## src/rtl/player_controller_p_if.sv

```systemverilog
// Button/strobe inputs and packed entity outputs of player_controller_p.
// The slave modport is the controller's view; master is the decoder/pipeline view.
interface player_controller_p_if #(
  parameter int unsigned COORD_W  = 4,
  parameter int unsigned HEALTH_W = 2
);
  logic                   frame_tick;
  logic                   A;
  logic                   B;
  logic                   up;
  logic                   down;
  logic                   left;
  logic                   right;
  logic                   hit;
  logic [6+2*COORD_W-1:0] player;
  logic [6+2*COORD_W-1:0] sword;
  logic [HEALTH_W-1:0]    player_health;
  logic                   invulnerable;
  logic                   dead;

  modport slave (
    input  frame_tick, A, B, up, down, left, right, hit,
    output player, sword, player_health, invulnerable, dead
  );

  modport master (
    output frame_tick, A, B, up, down, left, right, hit,
    input  player, sword, player_health, invulnerable, dead
  );
endinterface

```

## src/rtl/player_controller_p.sv

```systemverilog
// Tile-grid player: movement, sword attacks, damage/i-frames and death, advancing on frame_tick.
// Define PLAYER_KNOCKBACK_EN to push the player back one tile on each accepted hit.
module player_controller_p #(
  parameter int unsigned GRID_W        = 16,
  parameter int unsigned GRID_H        = 12,
  parameter int unsigned COORD_W       = 4,
  parameter int unsigned START_X       = 7,
  parameter int unsigned START_Y       = 5,
  parameter int unsigned MAX_HEALTH    = 3,
  parameter int unsigned HEALTH_W      = 2,
  parameter int unsigned MOVE_DELAY    = 4,
  parameter int unsigned SWORD_FRAMES  = 3,
  parameter int unsigned INVULN_FRAMES = 8
) (
  input logic                  clk,
  input logic                  reset,
  player_controller_p_if.slave bus
);

  localparam int unsigned WordW  = 6 + 2 * COORD_W;
  localparam int unsigned MoveW  = $clog2(MOVE_DELAY + 1);
  localparam int unsigned SwordW = $clog2(SWORD_FRAMES + 1);
  localparam int unsigned InvW   = $clog2(INVULN_FRAMES + 1);
  localparam logic [WordW-1:0] SwordHidden = {4'b1111, 2'b01, {(2 * COORD_W){1'b0}}};

  typedef enum logic [1:0] {StIdle, StAttack, StDead} state_e;

  state_e              state_q, state_d;
  logic [COORD_W-1:0]  x_q, x_d, y_q, y_d;
  logic [1:0]          orient_q, orient_d;
  logic [WordW-1:0]    sword_q, sword_d;
  logic [HEALTH_W-1:0] health_q, health_d;
  logic [MoveW-1:0]    move_cnt_q, move_cnt_d;
  logic [SwordW-1:0]   sword_cnt_q, sword_cnt_d;
  logic [InvW-1:0]     inv_cnt_q, inv_cnt_d;

  // Returns {in_grid, x, y} of the tile adjacent in direction dir; never wraps.
  function automatic logic [2*COORD_W:0] step_tile(input logic [COORD_W-1:0] x,
                                                   input logic [COORD_W-1:0] y,
                                                   input logic [1:0]         dir);
    logic               ok;
    logic [COORD_W-1:0] nx, ny;
    ok = 1'b0;
    nx = x;
    ny = y;
    unique case (dir)
      2'b00: if (y != '0) begin ok = 1'b1; ny = y - COORD_W'(1); end
      2'b01: if (x < COORD_W'(GRID_W - 1)) begin ok = 1'b1; nx = x + COORD_W'(1); end
      2'b10: if (y < COORD_W'(GRID_H - 1)) begin ok = 1'b1; ny = y + COORD_W'(1); end
      default: if (x != '0) begin ok = 1'b1; nx = x - COORD_W'(1); end
    endcase
    return {ok, nx, ny};
  endfunction

  logic                 dir_any;
  logic [1:0]           dir_btn, act_dir;
  logic [2*COORD_W:0]   fwd;
  logic                 hit_ok;

  assign dir_any = bus.up | bus.down | bus.left | bus.right;
  assign dir_btn = bus.up ? 2'b00 : bus.down ? 2'b10 : bus.left ? 2'b11 : 2'b01;
  // Attacks with no direction pressed strike the way the player already faces.
  assign act_dir = dir_any ? dir_btn : orient_q;
  assign fwd     = step_tile(x_q, y_q, act_dir);
  assign hit_ok  = bus.frame_tick & bus.hit & (inv_cnt_q == '0) & (health_q != '0) &
                   (state_q != StDead);

`ifdef PLAYER_KNOCKBACK_EN
  logic [2*COORD_W:0] back;
  assign back = step_tile(x_q, y_q, orient_q ^ 2'b10);
`endif

  always_comb begin
    state_d     = state_q;
    x_d         = x_q;
    y_d         = y_q;
    orient_d    = orient_q;
    sword_d     = sword_q;
    health_d    = health_q;
    move_cnt_d  = move_cnt_q;
    sword_cnt_d = sword_cnt_q;
    inv_cnt_d   = inv_cnt_q;
    if (bus.frame_tick && state_q != StDead) begin
      if (move_cnt_q != '0) move_cnt_d = move_cnt_q - MoveW'(1);
      if (hit_ok) begin
        health_d  = health_q - HEALTH_W'(1);
        inv_cnt_d = InvW'(INVULN_FRAMES);
      end else if (inv_cnt_q != '0) begin
        inv_cnt_d = inv_cnt_q - InvW'(1);
      end
      if (health_q == '0) begin
        state_d = StDead;
        sword_d = SwordHidden;
      end else if (state_q == StAttack) begin
        if (sword_cnt_q == '0) begin
          state_d = StIdle;
          sword_d = SwordHidden;
        end else begin
          sword_cnt_d = sword_cnt_q - SwordW'(1);
        end
      end else if (bus.A || bus.B) begin
        state_d     = StAttack;
        orient_d    = act_dir;
        sword_d     = fwd[2*COORD_W] ? {4'b0001, act_dir, fwd[2*COORD_W-1:0]} : SwordHidden;
        sword_cnt_d = SwordW'(SWORD_FRAMES - 1);
      end else if (dir_any && move_cnt_q == '0) begin
        orient_d   = act_dir;
        move_cnt_d = MoveW'(MOVE_DELAY);
        if (fwd[2*COORD_W]) begin
          x_d = fwd[2*COORD_W-1:COORD_W];
          y_d = fwd[COORD_W-1:0];
        end
      end
`ifdef PLAYER_KNOCKBACK_EN
      // Knockback owns the position on a hit tick, even if the push is blocked.
      if (hit_ok) begin
        x_d = back[2*COORD_W] ? back[2*COORD_W-1:COORD_W] : x_q;
        y_d = back[2*COORD_W] ? back[COORD_W-1:0] : y_q;
      end
`endif
    end
  end

  always_ff @(posedge clk or posedge reset) begin
    if (reset) begin
      state_q     <= StIdle;
      x_q         <= COORD_W'(START_X);
      y_q         <= COORD_W'(START_Y);
      orient_q    <= 2'b01;
      sword_q     <= SwordHidden;
      health_q    <= HEALTH_W'(MAX_HEALTH);
      move_cnt_q  <= '0;
      sword_cnt_q <= '0;
      inv_cnt_q   <= '0;
    end else begin
      state_q     <= state_d;
      x_q         <= x_d;
      y_q         <= y_d;
      orient_q    <= orient_d;
      sword_q     <= sword_d;
      health_q    <= health_d;
      move_cnt_q  <= move_cnt_d;
      sword_cnt_q <= sword_cnt_d;
      inv_cnt_q   <= inv_cnt_d;
    end
  end

  assign bus.player        = {4'b0010, orient_q, x_q, y_q};
  assign bus.sword         = sword_q;
  assign bus.player_health = health_q;
  assign bus.invulnerable  = (inv_cnt_q != '0);
  assign bus.dead          = (state_q == StDead);

endmodule
```

## src/flat_wrapper.sv

```systemverilog
// flat-port wrapper written by rule: the top's interface ports become plain ports
module player_controller_p_flat 
#(
  parameter int unsigned GRID_W        = 16,
  parameter int unsigned GRID_H        = 12,
  parameter int unsigned COORD_W       = 4,
  parameter int unsigned START_X       = 7,
  parameter int unsigned START_Y       = 5,
  parameter int unsigned MAX_HEALTH    = 3,
  parameter int unsigned HEALTH_W      = 2,
  parameter int unsigned MOVE_DELAY    = 4,
  parameter int unsigned SWORD_FRAMES  = 3,
  parameter int unsigned INVULN_FRAMES = 8
)
  (clk, reset, bus_frame_tick, bus_A, bus_B, bus_up, bus_down, bus_left, bus_right, bus_hit, bus_player, bus_sword, bus_player_health, bus_invulnerable, bus_dead);
  player_controller_p_if #(.COORD_W(COORD_W), .HEALTH_W(HEALTH_W)) bus_i ();
  input logic clk;
  input logic reset;
  input wire logic [$bits(bus_i.frame_tick)-1:0] bus_frame_tick;
  input wire logic [$bits(bus_i.A)-1:0] bus_A;
  input wire logic [$bits(bus_i.B)-1:0] bus_B;
  input wire logic [$bits(bus_i.up)-1:0] bus_up;
  input wire logic [$bits(bus_i.down)-1:0] bus_down;
  input wire logic [$bits(bus_i.left)-1:0] bus_left;
  input wire logic [$bits(bus_i.right)-1:0] bus_right;
  input wire logic [$bits(bus_i.hit)-1:0] bus_hit;
  output wire logic [$bits(bus_i.player)-1:0] bus_player;
  output wire logic [$bits(bus_i.sword)-1:0] bus_sword;
  output wire logic [$bits(bus_i.player_health)-1:0] bus_player_health;
  output wire logic [$bits(bus_i.invulnerable)-1:0] bus_invulnerable;
  output wire logic [$bits(bus_i.dead)-1:0] bus_dead;
  assign bus_i.frame_tick = bus_frame_tick;
  assign bus_i.A = bus_A;
  assign bus_i.B = bus_B;
  assign bus_i.up = bus_up;
  assign bus_i.down = bus_down;
  assign bus_i.left = bus_left;
  assign bus_i.right = bus_right;
  assign bus_i.hit = bus_hit;
  assign bus_player = bus_i.player;
  assign bus_sword = bus_i.sword;
  assign bus_player_health = bus_i.player_health;
  assign bus_invulnerable = bus_i.invulnerable;
  assign bus_dead = bus_i.dead;
  player_controller_p #(.GRID_W(GRID_W), .GRID_H(GRID_H), .COORD_W(COORD_W), .START_X(START_X), .START_Y(START_Y), .MAX_HEALTH(MAX_HEALTH), .HEALTH_W(HEALTH_W), .MOVE_DELAY(MOVE_DELAY), .SWORD_FRAMES(SWORD_FRAMES), .INVULN_FRAMES(INVULN_FRAMES)) u_core (.clk(clk), .reset(reset), .bus(bus_i));
endmodule
```

## config.mk

```make
export PLATFORM = asap7
export DESIGN_NAME = player_controller_p_flat
export DESIGN_NICKNAME = d
export VERILOG_FILES = /design/src/rtl/player_controller_p_if.sv /design/src/rtl/player_controller_p.sv /design/src/flat_wrapper.sv
export SDC_FILE = /design/constraint.sdc
export NUM_CORES = 1
export LEC_CHECK = 0
export BUFFER_PORTS_ARGS = -buffer_cell BUFx4_ASAP7_75t_R
export CAP_MARGIN = 20
export CORE_MARGIN = 2
export CORE_UTILIZATION = 35
export CORNER = TC
export CTS_BUF_LIST = BUFx8_ASAP7_75t_R
export DETAILED_ROUTE_END_ITERATION = 16
export PLACE_DENSITY = 0.61
export SKIP_CTS_REPAIR_TIMING = 1
export SLEW_MARGIN = 20
export SYNTH_ARGS = -nofsm -noshare
export SYNTH_HDL_FRONTEND = slang
export SYNTH_SLANG_ARGS = --single-unit
```

## constraint.sdc

```tcl
# times in ps, capacitances in fF
create_clock -name clk -period 375 [get_ports clk]
set_clock_uncertainty 20 [all_clocks]
set_input_delay 37.5 -clock clk [delete_from_list [all_inputs] [get_ports clk]]
set_output_delay 37.5 -clock clk [all_outputs]
set_load 5 [all_outputs]
```

==> reports/results.tsv, run 1 <==
stage	metric	value	unit
worst_setup_path	worstPathArrival	336	ps
final_layout	fillers	489	
sta	rsz0062_at_grt	false	
place	port_buffers	36	
logic_synthesis	synthTopCellsByCount	DFFASRHQNx1, INVx1, AO21x1	
final_layout	n_antenna_cell	0	
sta	slew_headroom	0.649	
sta	hold_viol_final	0	
min_path	min_path_cells	4	
floorplan	row_count	35	
global_routing	grtUsageTotal	0.0453	
logic_synthesis	synthAdderAreaFrac	0	
route	wl_m3	344	µm
power_and_ir_drop	power.density	15600	nW/µm²
global_routing	grt_first_pass_wirelength	1090	µm
logic_synthesis	yosys-top-cells-area	DFFASRHQNx1, AO21x1, NAND2x1, AO32x1, OA21x2	
logic_synthesis	yosysMostFrequentCell	DFFASRHQNx1	
sta	finalSetupViolCount	0	
route	vias	2450	
floorplan	die_h	13.7	µm
logic_synthesis	yosys.area.top_type_share	0.393	
sta	timing.setup.tns	0	ps
clock_tree	clkTransAtPathRegs	14	ps
worst_setup_path	critPathLaunchType	register	
route	dr.pass1.iters	4	
route	drt-initial-drc-count	85	
route	avgViaCountPerCell	6.38	
final_layout	utilization	0.436	
place	gp_congestion	0.551	
floorplan	coreArea	90.8	µm²
logic_synthesis	ys_seq_area_frac	0.393	
logic_synthesis	synth_area_leader_cell	DFFASRHQNx1	
sta	drv_slew	0	
worst_setup_path	reg2regPathDepth	7	
logic_synthesis	yosysWarningCount	1	
global_routing	grt_max_degree	35	
logic_synthesis	synth_xor_area_frac	0.0196	
sta	min_period	327	ps
worst_setup_path	end_kind	register	
route	drt-m2-wl	242	µm
final_layout	drive_gt1_frac	0.309	
worst_setup_path	crit_path_max_fanout	16	
logic_synthesis	synth_comb_area_leader	compound AO/OA/AOI/OAI gates	
logic_synthesis	avgSynthCellArea	0.134	µm²
worst_setup_path	worstPathRequired	384	ps
sta	fmax	3060	MHz
logic_synthesis	async_flop_share	1.00	
clock_tree	clock_latency	47	ps
clock_tree	h-tree-depth	2	
place	dp_hpwl	545	µm
worst_setup_path	criticalPathCategory	register to register	
route	ant_nets	0	
logic_synthesis	synth_area	32.8	µm²
floorplan	dieArea	187	µm²
outcome	status	finished, final reports clean	
final_layout	nets	323	
logic_synthesis	synth-seq-cells	34	
run	drv_cap	0	
floorplan	ios	42	
power_and_ir_drop	ir_drop	3.92	mV
logic_synthesis	synth_compound_area_frac	0.260	
clock_tree	cts_tree	done	
route	routedWlPerCell	1.79	µm
floorplan	die_x	13.7	µm
clock_tree	cts_sinks	34	
global_routing	grt_pass1_vias	2187	
sta	tightestPinTransition	112	ps
floorplan	initial_core_util	0.361	
logic_synthesis	ys_types	36	
power_and_ir_drop	leakage	30.6	nW
route	wl_m4	73	µm
final_layout	area_delta_synth_final	20.8	%
logic_synthesis	syn_inst	245	
clock_tree	cts_buffers	5	
sta	fin_crit_sh	0.871	
logic_synthesis	synthFlopType	DFFASRHQNx1	
global_routing	grt_overflow	0	
clock_tree	root_buffer	BUFx8	
logic_synthesis	synth-simple-area-share	0.197	
min_path	min_path_type	input port to register	
route	drc	0	
route	wirelength	688	µm
clock_tree	cts_buffer_depth	2	
-- placed cells by master, fill, tap and decap left out, types with 2 or more instances in the layout --
cell / synthesis / final
AND3x1: 9 / 9
AND4x1: 4 / 4
AND5x1: 3 / 3
BUFx8: 0 / 6
BUFx3: 2 / 10
AND2x2: 8 / 8
XNOR2x2: 4 / 4
INVx2: 3 / 4
OR2x2: 5 / 5
AOI21x1: 4 / 4
BUFx4: 0 / 36
DFFASRHQNx1: 34 / 34
NOR2x1: 9 / 9
AO32x1: 14 / 14
NAND2x1: 23 / 23
AOI22x1: 2 / 2
OR4x1: 2 / 2
OAI21x1: 4 / 4
OR3x1: 7 / 7
OA211x2: 4 / 4
INVx1: 30 / 31
TIELOx1: 1 / 3
TIEHIx1: 1 / 36
OA21x2: 16 / 16
AO221x1: 2 / 2
AO21x1: 26 / 26
-- through the flow --
step	worst slack, ps	power, mW	instances	hold WS (ps)	cell area, µm²
after floorplan	66.1	0.458	282	34.6	34.4
after global placement	56.2	0.530	376	37.8	38.4
after detailed placement	52.3	0.531	376	37.7	38.4
after CTS	49.5	0.623	384	10.4	39.6
after global routing	39.9	0.642	384	12.9	39.6
final	48.4	0.618	384	10.6	39.6
-- power breakdown --
group	leakage [nW]	switching (mW)	internal, mW	total, mW
Sequential	5.93	0.0419	0.162	0.204
Clock	1.51	0.0372	0.0553	0.0925
Combinational	23.1	0.175	0.147	0.322
Total	30.6	0.255	0.364	0.618
-- path summary, 6_finish.rpt --
path	from	end	slack, ps
worst max register to register	u_core.orient_q[1]	u_core.x_q[1]	48
worst min-delay path	bus_B	u_core.move_cnt_q[2]	11
max in group asynchronous	reset	u_core.orient_q[0]	260
min in group asynchronous	reset	u_core.bus.sword[7]	16
worst max-delay path	u_core.orient_q[1]	u_core.x_q[1]	48
worst min register to register	u_core.bus.sword[12]	u_core.bus.sword[12]	38
-- critical path, cell delays in order, from the launching register on --
cell	delay (ps)
DFFASRHQNx1	71
NOR2x1	34
OA211x2	43
AO221x1	38
AO21x1	24
BUFx3	32
NAND2x1	19
OA21x2	24
-- cell families (layout without fill, tap and decap cells) --
logic type,after synthesis,in the layout
AO/OA/AOI/OAI,78,78
XOR/XNOR,4,4
buffers and inverters,56,88
flip-flops,34,34
other,2,39
AND/OR/NAND/NOR,71,71
-- layer usage --
| layer | share of wire | track usage | vias up |
|---|---|---|---|
| M1 | - | - | 933 |
| M3 | 0.50 | 0.0932 | 149 |
| M4 | 0.11 | 0.0215 | 32 |
| M2 | 0.35 | 0.0921 | 1336 |
| M6 | 0 | 0 | 0 |
| M7 | 0 | 0.000940 | - |
| M5 | 0.039 | 0.0132 | 0 |
-- cell type report --
type                    instances  area [µm²]  share of cell area
well taps                      70        2.04              0.0516
clock buffers                   6        1.05              0.0265
tie cells                      39        1.71              0.0431
multi-input cells             153        15.6               0.394
clock inverters                 2       0.102             0.00258
flip-flops and latches         34        12.9               0.326
repair buffers                 46        4.55               0.115
inverters                      34        1.63              0.0413
-- flip-flops by register name, summed over array words and instances (netlist names) --
| name | flops |
|---|---|
| u_core.bus.player_health | 2 |
| u_core.bus.sword | 11 |
| u_core.inv_cnt_q | 4 |
| u_core.move_cnt_q | 3 |
| u_core.orient_q | 2 |
| u_core.state_q | 2 |
| u_core.sword_cnt_q | 2 |
| u_core.x_q | 4 |
| u_core.y_q | 4 |
Note: power is estimated with default switching activity, not from simulation.
==> run 2, diff against run 1 <==
--- a/config.mk
+++ b/config.mk
@@ -5,14 +5,15 @@
 export SDC_FILE = /design/constraint.sdc
 export NUM_CORES = 1
 export LEC_CHECK = 0
+export ABC_AREA = 1
 export BUFFER_PORTS_ARGS = -buffer_cell BUFx4_ASAP7_75t_R
 export CAP_MARGIN = 20
 export CORE_MARGIN = 2
-export CORE_UTILIZATION = 35
+export CORE_UTILIZATION = 55
 export CORNER = TC
 export CTS_BUF_LIST = BUFx8_ASAP7_75t_R
 export DETAILED_ROUTE_END_ITERATION = 16
-export PLACE_DENSITY = 0.61
+export PLACE_DENSITY = 0.84
 export SKIP_CTS_REPAIR_TIMING = 1
 export SLEW_MARGIN = 20
 export SYNTH_ARGS = -nofsm -noshare
==> reports/results.tsv, run 2 <==
stage	metric	value	unit	change
route	vias	2410		was 2450
global_routing	grtUsageTotal	0.0551		was 0.0453
route	dr.pass1.iters	3		was 4
worst_setup_path	r2r-end	u_core.bus.sword[4]		was u_core.x_q[1]
logic_synthesis	synthFlopType	DFFASRHQNx1		unchanged
final_layout	n_antenna_cell	0		unchanged
power_and_ir_drop	power.density	13000	nW/µm²	was 15600 nW/µm²
sta	rsz0062_at_grt	false		unchanged
sta	min_period	340	ps	was 327 ps
final_layout	utilization	0.691		was 0.436
worst_setup_path	end_kind	register		unchanged
floorplan	die_x	12.0	µm	was 13.7 µm
global_routing	grt_max_degree	20		was 35
min_path	min_path_cells	4		unchanged
logic_synthesis	synth_area_leader_cell	DFFASRHQNx1		unchanged
clock_tree	cts_sinks	34		unchanged
run	drv_cap	0		unchanged
global_routing	grt_overflow	0		unchanged
global_routing	grt_pass1_vias	2226		was 2187
logic_synthesis	avgSynthCellArea	0.125	µm²	was 0.134 µm²
power_and_ir_drop	ir_drop	3.45	mV	was 3.92 mV
final_layout	most-common-layout-cells	INVx1, NAND2x1, TIEHIx1, BUFx4, DFFASRHQNx1		was TIEHIx1, BUFx4, DFFASRHQNx1, INVx1, AO21x1
clock_tree	cts_buffers	5		unchanged
clock_tree	h-tree-depth	2		unchanged
route	routedWlPerCell	1.52	µm	was 1.79 µm
min_path	hold_end	u_core.inv_cnt_q[3]		was u_core.move_cnt_q[2]
sta	finalSetupViolCount	0		unchanged
final_layout	nets	367		was 323
clock_tree	cts_tree	done		unchanged
final_layout	design_area	43.0	µm²	was 39.6 µm²
worst_setup_path	worstPathArrival	346	ps	was 336 ps
global_routing	grt_first_pass_wirelength	1060	µm	was 1090 µm
worst_setup_path	crit_chain	NAND2x1 -> NOR2x1 -> NAND2x1 -> NAND3x1 -> NAND2x1 -> OAI21x1 -> OAI21x1		was NOR2x1 -> OA211x2 -> AO221x1 -> AO21x1 -> BUFx3 -> NAND2x1 -> OA21x2
worst_setup_path	r2r_slack	35	ps	was 48 ps
logic_synthesis	yosys.area.top_type_share	0.365		was 0.393
sta	fmax	2940	MHz	was 3060 MHz
worst_setup_path	crit_slowest_cell	DFFASRHQNx1		unchanged
logic_synthesis	yosys-top-cells-area	DFFASRHQNx1, NAND2x1, OAI21x1, NOR2x1, INVx1		was DFFASRHQNx1, AO21x1, NAND2x1, AO32x1, OA21x2
logic_synthesis	synthTopCellsByCount	INVx1, NAND2x1, DFFASRHQNx1		was DFFASRHQNx1, INVx1, AO21x1
worst_setup_path	criticalPathCategory	register to register		unchanged
worst_setup_path	crit_path_max_fanout	10		was 16
final_layout	area_delta_synth_final	21.7	%	was 20.8%
floorplan	coreArea	62.2	µm²	was 90.8 µm²
route	drc	0		unchanged
logic_synthesis	ys_types	26		was 36
clock_tree	cts_buffer_depth	2		unchanged
logic_synthesis	yosysMostFrequentCell	INVx1		was DFFASRHQNx1
min_path	min_path_type	input port to register		unchanged
place	port_buffers	36		unchanged
power_and_ir_drop	leakage	32.9	nW	was 30.6 nW
logic_synthesis	ys_seq_area_frac	0.365		was 0.393
floorplan	die_h	12.0	µm	was 13.7 µm
worst_setup_path	cpMostUsedCell	NAND2x1		
worst_setup_path	r2r_start	u_core.y_q[0]		was u_core.orient_q[1]
clock_tree	clock_latency	49	ps	was 47 ps
logic_synthesis	async_flop_share	1.00		unchanged
floorplan	ios	42		unchanged
route	avgViaCountPerCell	5.79		was 6.38
sta	drv_slew	0		unchanged
sta	timing.setup.tns	0	ps	unchanged
min_path	hold_start	bus_hit		was bus_B
logic_synthesis	synth_area	35.3	µm²	was 32.8 µm²
place	placed_area	41.8	µm²	was 38.4 µm²
sta	hold_viol_final	0		unchanged
worst_setup_path	worstPathRequired	381	ps	was 384 ps
worst_setup_path	reg2regPathDepth	7		unchanged
clock_tree	clkTransAtPathRegs	17	ps	was 14 ps
route	drt-initial-drc-count	66		was 85
outcome	status	finished, final reports clean		unchanged
worst_setup_path	slowest_delay	84	ps	was 71 ps
final_layout	final_common_cell	INVx1		
place	dp_hpwl	530	µm	was 545 µm
floorplan	initial_core_util	0.568		was 0.361
clock_tree	root_buffer	BUFx8		unchanged
final_layout	drive_gt1_frac	0.226		was 0.309
floorplan	dieArea	144	µm²	was 187 µm²
sta	tightestPinTransition	200	ps	was 112 ps
sta	slew_headroom	0.375		was 0.649
route	wirelength	633	µm	was 688 µm
logic_synthesis	syn_inst	282		was 245
worst_setup_path	critPathLaunchType	register		unchanged
logic_synthesis	yosysWarningCount	1		unchanged
floorplan	row_count	29		was 35
final_layout	largest_reg_flops	11		unchanged
place	gp_congestion	0.549		was 0.551
sta	fin_crit_sh	0.907		was 0.871
logic_synthesis	synth-seq-cells	34		unchanged
route	ant_nets	0		unchanged
## run 2: area by class of cell
cell class | instances | area, µm²
Clock buffer | 5 | 0.875
Clock inverter | 3 | 0.248
Fill cell | 357 | 19.2
Inverter | 59 | 2.71
Multi-Input combinational cell | 177 | 18.7
Sequential cell | 34 | 12.9
Tap cell | 58 | 1.69
Tie cell | 39 | 1.71
Timing Repair Buffer | 41 | 4.11
## run 2: power by group
group          leakage [nW]  total (mW)  switching, mW  internal [mW]
Combinational          26.1       0.312          0.196          0.115
Clock                  1.48      0.0905         0.0414         0.0491
Sequential             5.30       0.156         0.0275          0.129
Total                  32.9       0.559          0.265          0.293
## run 2: worst max-delay path by stage
stage,from,endpoint,cells past startpoint
floorplan,u_core.y_q[0],u_core.bus.sword[9],8
global placement,u_core.y_q[0],u_core.bus.sword[4],7
detailed placement,u_core.y_q[0],u_core.bus.sword[1],7
CTS,u_core.y_q[0],u_core.bus.sword[4],7
global route,u_core.y_q[0],u_core.bus.sword[4],7
finish,u_core.y_q[0],u_core.bus.sword[4],7
## run 2: kinds of logic after synthesis
logic type	share of synthesized area
flip-flops	0.365
XOR/XNOR	0.0182
AND/OR/NAND/NOR	0.319
buffers and inverters	0.102
AO/OA/AOI/OAI	0.193
other	0.00248
## run 2: per-stage QoR
stage          std cells  hold slack (ps)  setup WS [ps]  power (mW)
6_report             416             14.0           35.0       0.559
5_1_grt              416             15.1           21.1       0.582
4_1_cts              416             14.5           34.8       0.563
3_5_place_dp         408             37.1           36.1       0.471
3_3_place_gp         408             36.4           42.0       0.469
2_1_floorplan        319             35.1           62.8       0.417
## run 2: worst max-delay path, delay by kind of cell (launching register included)
family | cells | cell delay, ps
compound gates | 2 | 72
flops | 1 | 84
simple gates | 5 | 140
## run 2: metal layers
metal | vias up | GRT usage | routed length, µm
M1 | 968 | - | -
M2 | 1275 | 0.125 | 243
M3 | 134 | 0.106 | 297
M4 | 33 | 0.0157 | 63
M5 | 0 | 0.0222 | 28
M6 | 0 | 0 | 0
M7 | - | 0 | 0
==> run 3, diff against run 2 <==
--- a/config.mk
+++ b/config.mk
@@ -5,15 +5,14 @@
 export SDC_FILE = /design/constraint.sdc
 export NUM_CORES = 1
 export LEC_CHECK = 0
-export ABC_AREA = 1
 export BUFFER_PORTS_ARGS = -buffer_cell BUFx4_ASAP7_75t_R
 export CAP_MARGIN = 20
 export CORE_MARGIN = 2
-export CORE_UTILIZATION = 55
+export CORE_UTILIZATION = 45
 export CORNER = TC
 export CTS_BUF_LIST = BUFx8_ASAP7_75t_R
 export DETAILED_ROUTE_END_ITERATION = 16
-export PLACE_DENSITY = 0.84
+export PLACE_DENSITY = 0.64
 export SKIP_CTS_REPAIR_TIMING = 1
 export SLEW_MARGIN = 20
 export SYNTH_ARGS = -nofsm -noshare
==> reports/results.tsv, run 3 (synthesis gave the netlist of run 1 again) <==
stage	metric	value	unit	change
floorplan	ios	42		unchanged
worst_setup_path	crit_slowest_cell	DFFASRHQNx1		unchanged
sta	timing.setup.tns	0	ps	unchanged
final_layout	nets	324		was 367
route	drt-m2-wl	243	µm	unchanged
worst_setup_path	cp_num_buf_inv	1		was 0
sta	postLayoutSetupSlackWorst	51.3	ps	was 35.0 ps
worst_setup_path	worstPathRequired	386	ps	was 381 ps
sta	fin_crit_sh	0.863		was 0.907
global_routing	grt_first_pass_wirelength	1100	µm	was 1060 µm
floorplan	dieArea	157	µm²	was 144 µm²
worst_setup_path	cp-endpoint	u_core.x_q[0]		was u_core.bus.sword[4]
place	dp.cells	369		was 408
clock_tree	h-tree-depth	2		unchanged
power_and_ir_drop	leakage	30.8	nW	was 32.9 nW
worst_setup_path	crit_path_max_fanout	16		was 10
route	drt-initial-drc-count	49		was 66
worst_setup_path	slowest_delay	71	ps	was 84 ps
route	dr.pass1.iters	3		unchanged
worst_setup_path	critPathTopFamily	compound AO/OA/AOI/OAI gates		was simple AND/OR/NAND/NOR gates
route	ant_nets	0		unchanged
power_and_ir_drop	combPwrFrac	0.523		was 0.558
clock_tree	cts_buffer_depth	2		unchanged
final_layout	fin_cells	377		was 416
place	port_buffers	36		unchanged
final_layout	register_area	12.9	µm²	unchanged
power_and_ir_drop	seqPwrFrac	0.327		was 0.280
final_layout	design_area	39.4	µm²	was 43.0 µm²
clock_tree	root_buffer	BUFx8		unchanged
final_layout	fillers	422		was 357
sta	fmax	3090	MHz	was 2940 MHz
power_and_ir_drop	swShare	0.423		was 0.475
power_and_ir_drop	clockPowerShare	0.150		was 0.162
worst_setup_path	r2r-end	u_core.x_q[0]		was u_core.bus.sword[4]
final_layout	multiInputGateArea	15.6	µm²	was 18.7 µm²
route	vias	2469		was 2410
clock_tree	clock_latency	49	ps	about the same
worst_setup_path	reg2regPathDepth	7		unchanged
final_layout	n_antenna_cell	0		unchanged
final_layout	drive_gt1_frac	0.314		was 0.226
clock_tree	cts_sinks	34		unchanged
floorplan	die_x	12.5	µm	was 12.0 µm
final_layout	largest_reg_flops	11		unchanged
floorplan	initial_core_util	0.462		was 0.568
place	gp_congestion	0.546		was 0.549
power_and_ir_drop	p_int	358	µW	was 293 µW
run	drv_cap	0		unchanged
worst_setup_path	worstPathArrival	335	ps	was 346 ps
clock_tree	cts_tree	done		unchanged
sta	slew_headroom	0.648		was 0.375
floorplan	row_count	31		was 29
global_routing	grt_overflow	0		unchanged
route	wirelength	695	µm	was 633 µm
sta	tightestPinTransition	113	ps	was 200 ps
global_routing	grt_max_degree	35		was 20
worst_setup_path	r2r_start	u_core.orient_q[1]		was u_core.y_q[0]
worst_setup_path	critPathLaunchType	register		unchanged
floorplan	die_h	12.5	µm	was 12.0 µm
worst_setup_path	r2r_slack	51	ps	was 35 ps
power_and_ir_drop	p_sw	262	µW	was 265 µW
min_path	min_path_type	input port to register		unchanged
sta	finalSetupViolCount	0		unchanged
worst_setup_path	crit_chain	NOR2x1 -> OA211x2 -> AO221x1 -> AO21x1 -> BUFx3 -> NAND2x1 -> OA21x2		was NAND2x1 -> NOR2x1 -> NAND2x1 -> NAND3x1 -> NAND2x1 -> OAI21x1 -> OAI21x1
power_and_ir_drop	total_power	620	µW	was 559 µW
worst_setup_path	critical_path_depth	7		unchanged
final_layout	area_delta_synth_final	20.3	%	was 21.7%
sta	drv_slew	0		unchanged
route	wl_m3	364	µm	was 297 µm
power_and_ir_drop	power.density	15700	nW/µm²	was 13000 nW/µm²
place	placed_area	38.3	µm²	was 41.8 µm²
sta	min_period	324	ps	was 340 ps
route	wl_m4	62	µm	was 63 µm
global_routing	grt_pass1_vias	2275		was 2226
sta	rsz0062_at_grt	false		unchanged
place	post-place-ws	57.7	ps	was 36.1 ps
place	dp_hpwl	541	µm	was 530 µm
route	routedWlPerCell	1.84	µm	was 1.52 µm
route	drc	0		unchanged
worst_setup_path	startpoint	u_core.orient_q[1]		was u_core.y_q[0]
worst_setup_path	criticalPathCategory	register to register		unchanged
clock_tree	cts_buffers	5		unchanged
min_path	hold_start	bus_B		was bus_hit
clock_tree	clkTransAtPathRegs	16	ps	was 17 ps
final_layout	most-common-layout-cells	TIEHIx1, BUFx4, DFFASRHQNx1, INVx1, AO21x1		was INVx1, NAND2x1, TIEHIx1, BUFx4, DFFASRHQNx1
worst_setup_path	end_kind	register		unchanged
route	avgViaCountPerCell	6.55		was 5.79
sta	hold_viol_final	0		unchanged
outcome	status	finished, final reports clean		unchanged
power_and_ir_drop	ir_drop	3.07	mV	was 3.45 mV
global_routing	grtUsageTotal	0.0544		was 0.0551
floorplan	coreArea	71.0	µm²	was 62.2 µm²
==> run 3: changes by cell type in the layout (fill, tap and decap cells not counted), moves of 6 or more <==
| cell | change |
|---|---|
| OAI21x1 | -27 |
| INVx1 | -22 |
| NAND2x1 | -25 |
| NOR2x2 | -6 |
| BUFx3 | +6 |
| NOR3x1 | -6 |
| OA21x2 | +11 |
| AOI21x1 | -7 |
| AO21x1 | +15 |
| AND3x1 | +6 |
| NOR2x1 | -21 |
| AO32x1 | +14 |
==> run 3: final cells by class <==
type,count,area share
tie,39,0.0433
clock buffer,5,0.0222
inverter,34,0.0414
clock inverter,3,0.00629
timing repair buffer,47,0.118
multi-input combinational,153,0.396
tap,62,0.0459
sequential,34,0.327
==> run 3: tightest hold or removal path, delay by kind of cell <==
| kind | cells | cell delay [ps] |
|---|---|---|
| compound gates | 1 | 10 |
| buf+inv | 1 | 20 |
| simple gates | 2 | 25 |
==> run 3: per-layer routing <==
| layer | vias up | GRT usage | part of all wire |
|---|---|---|---|
| M4 | 30 | 0.0220 | 0.089 |
| M1 | 935 | - | - |
| M6 | 0 | 0 | 0 |
| M2 | 1351 | 0.109 | 0.35 |
| M3 | 153 | 0.119 | 0.52 |
| M7 | - | 0 | 0 |
| M5 | 0 | 0.0136 | 0.036 |
==> run 3: worst min-delay path by stage <==
stage | cells after the start | slack [ps] | endpoint
floorplan | 3 | 35 | u_core.move_cnt_q[2]
global placement | 1 | 37 | u_core.bus.sword[12]
detailed placement | 1 | 38 | u_core.bus.sword[12]
CTS | 4 | 11 | u_core.move_cnt_q[2]
global route | 4 | 12 | u_core.move_cnt_q[2]
finish | 4 | 11 | u_core.move_cnt_q[2]
==> run 3: per-stage QoR <==
step	hold slack, ps	util
after floorplan	34.6	-
final	10.6	0.555
after CTS	11.3	0.555
after global routing	11.8	0.555
after global placement	37.3	0.540
after detailed placement	37.8	0.540
==> run 3: power by group through the flow <==
| stage | Sequential (mW) | Combinational (mW) | Clock [mW] |
|---|---|---|---|
| after global routing | 0.207 | 0.340 | 0.0972 |
| after floorplan | 0.196 | 0.262 | 0 |
| after CTS | 0.203 | 0.327 | 0.0932 |
| after detailed placement | 0.205 | 0.326 | 0 |
| final | 0.203 | 0.324 | 0.0928 |
| after global placement | 0.204 | 0.326 | 0 |
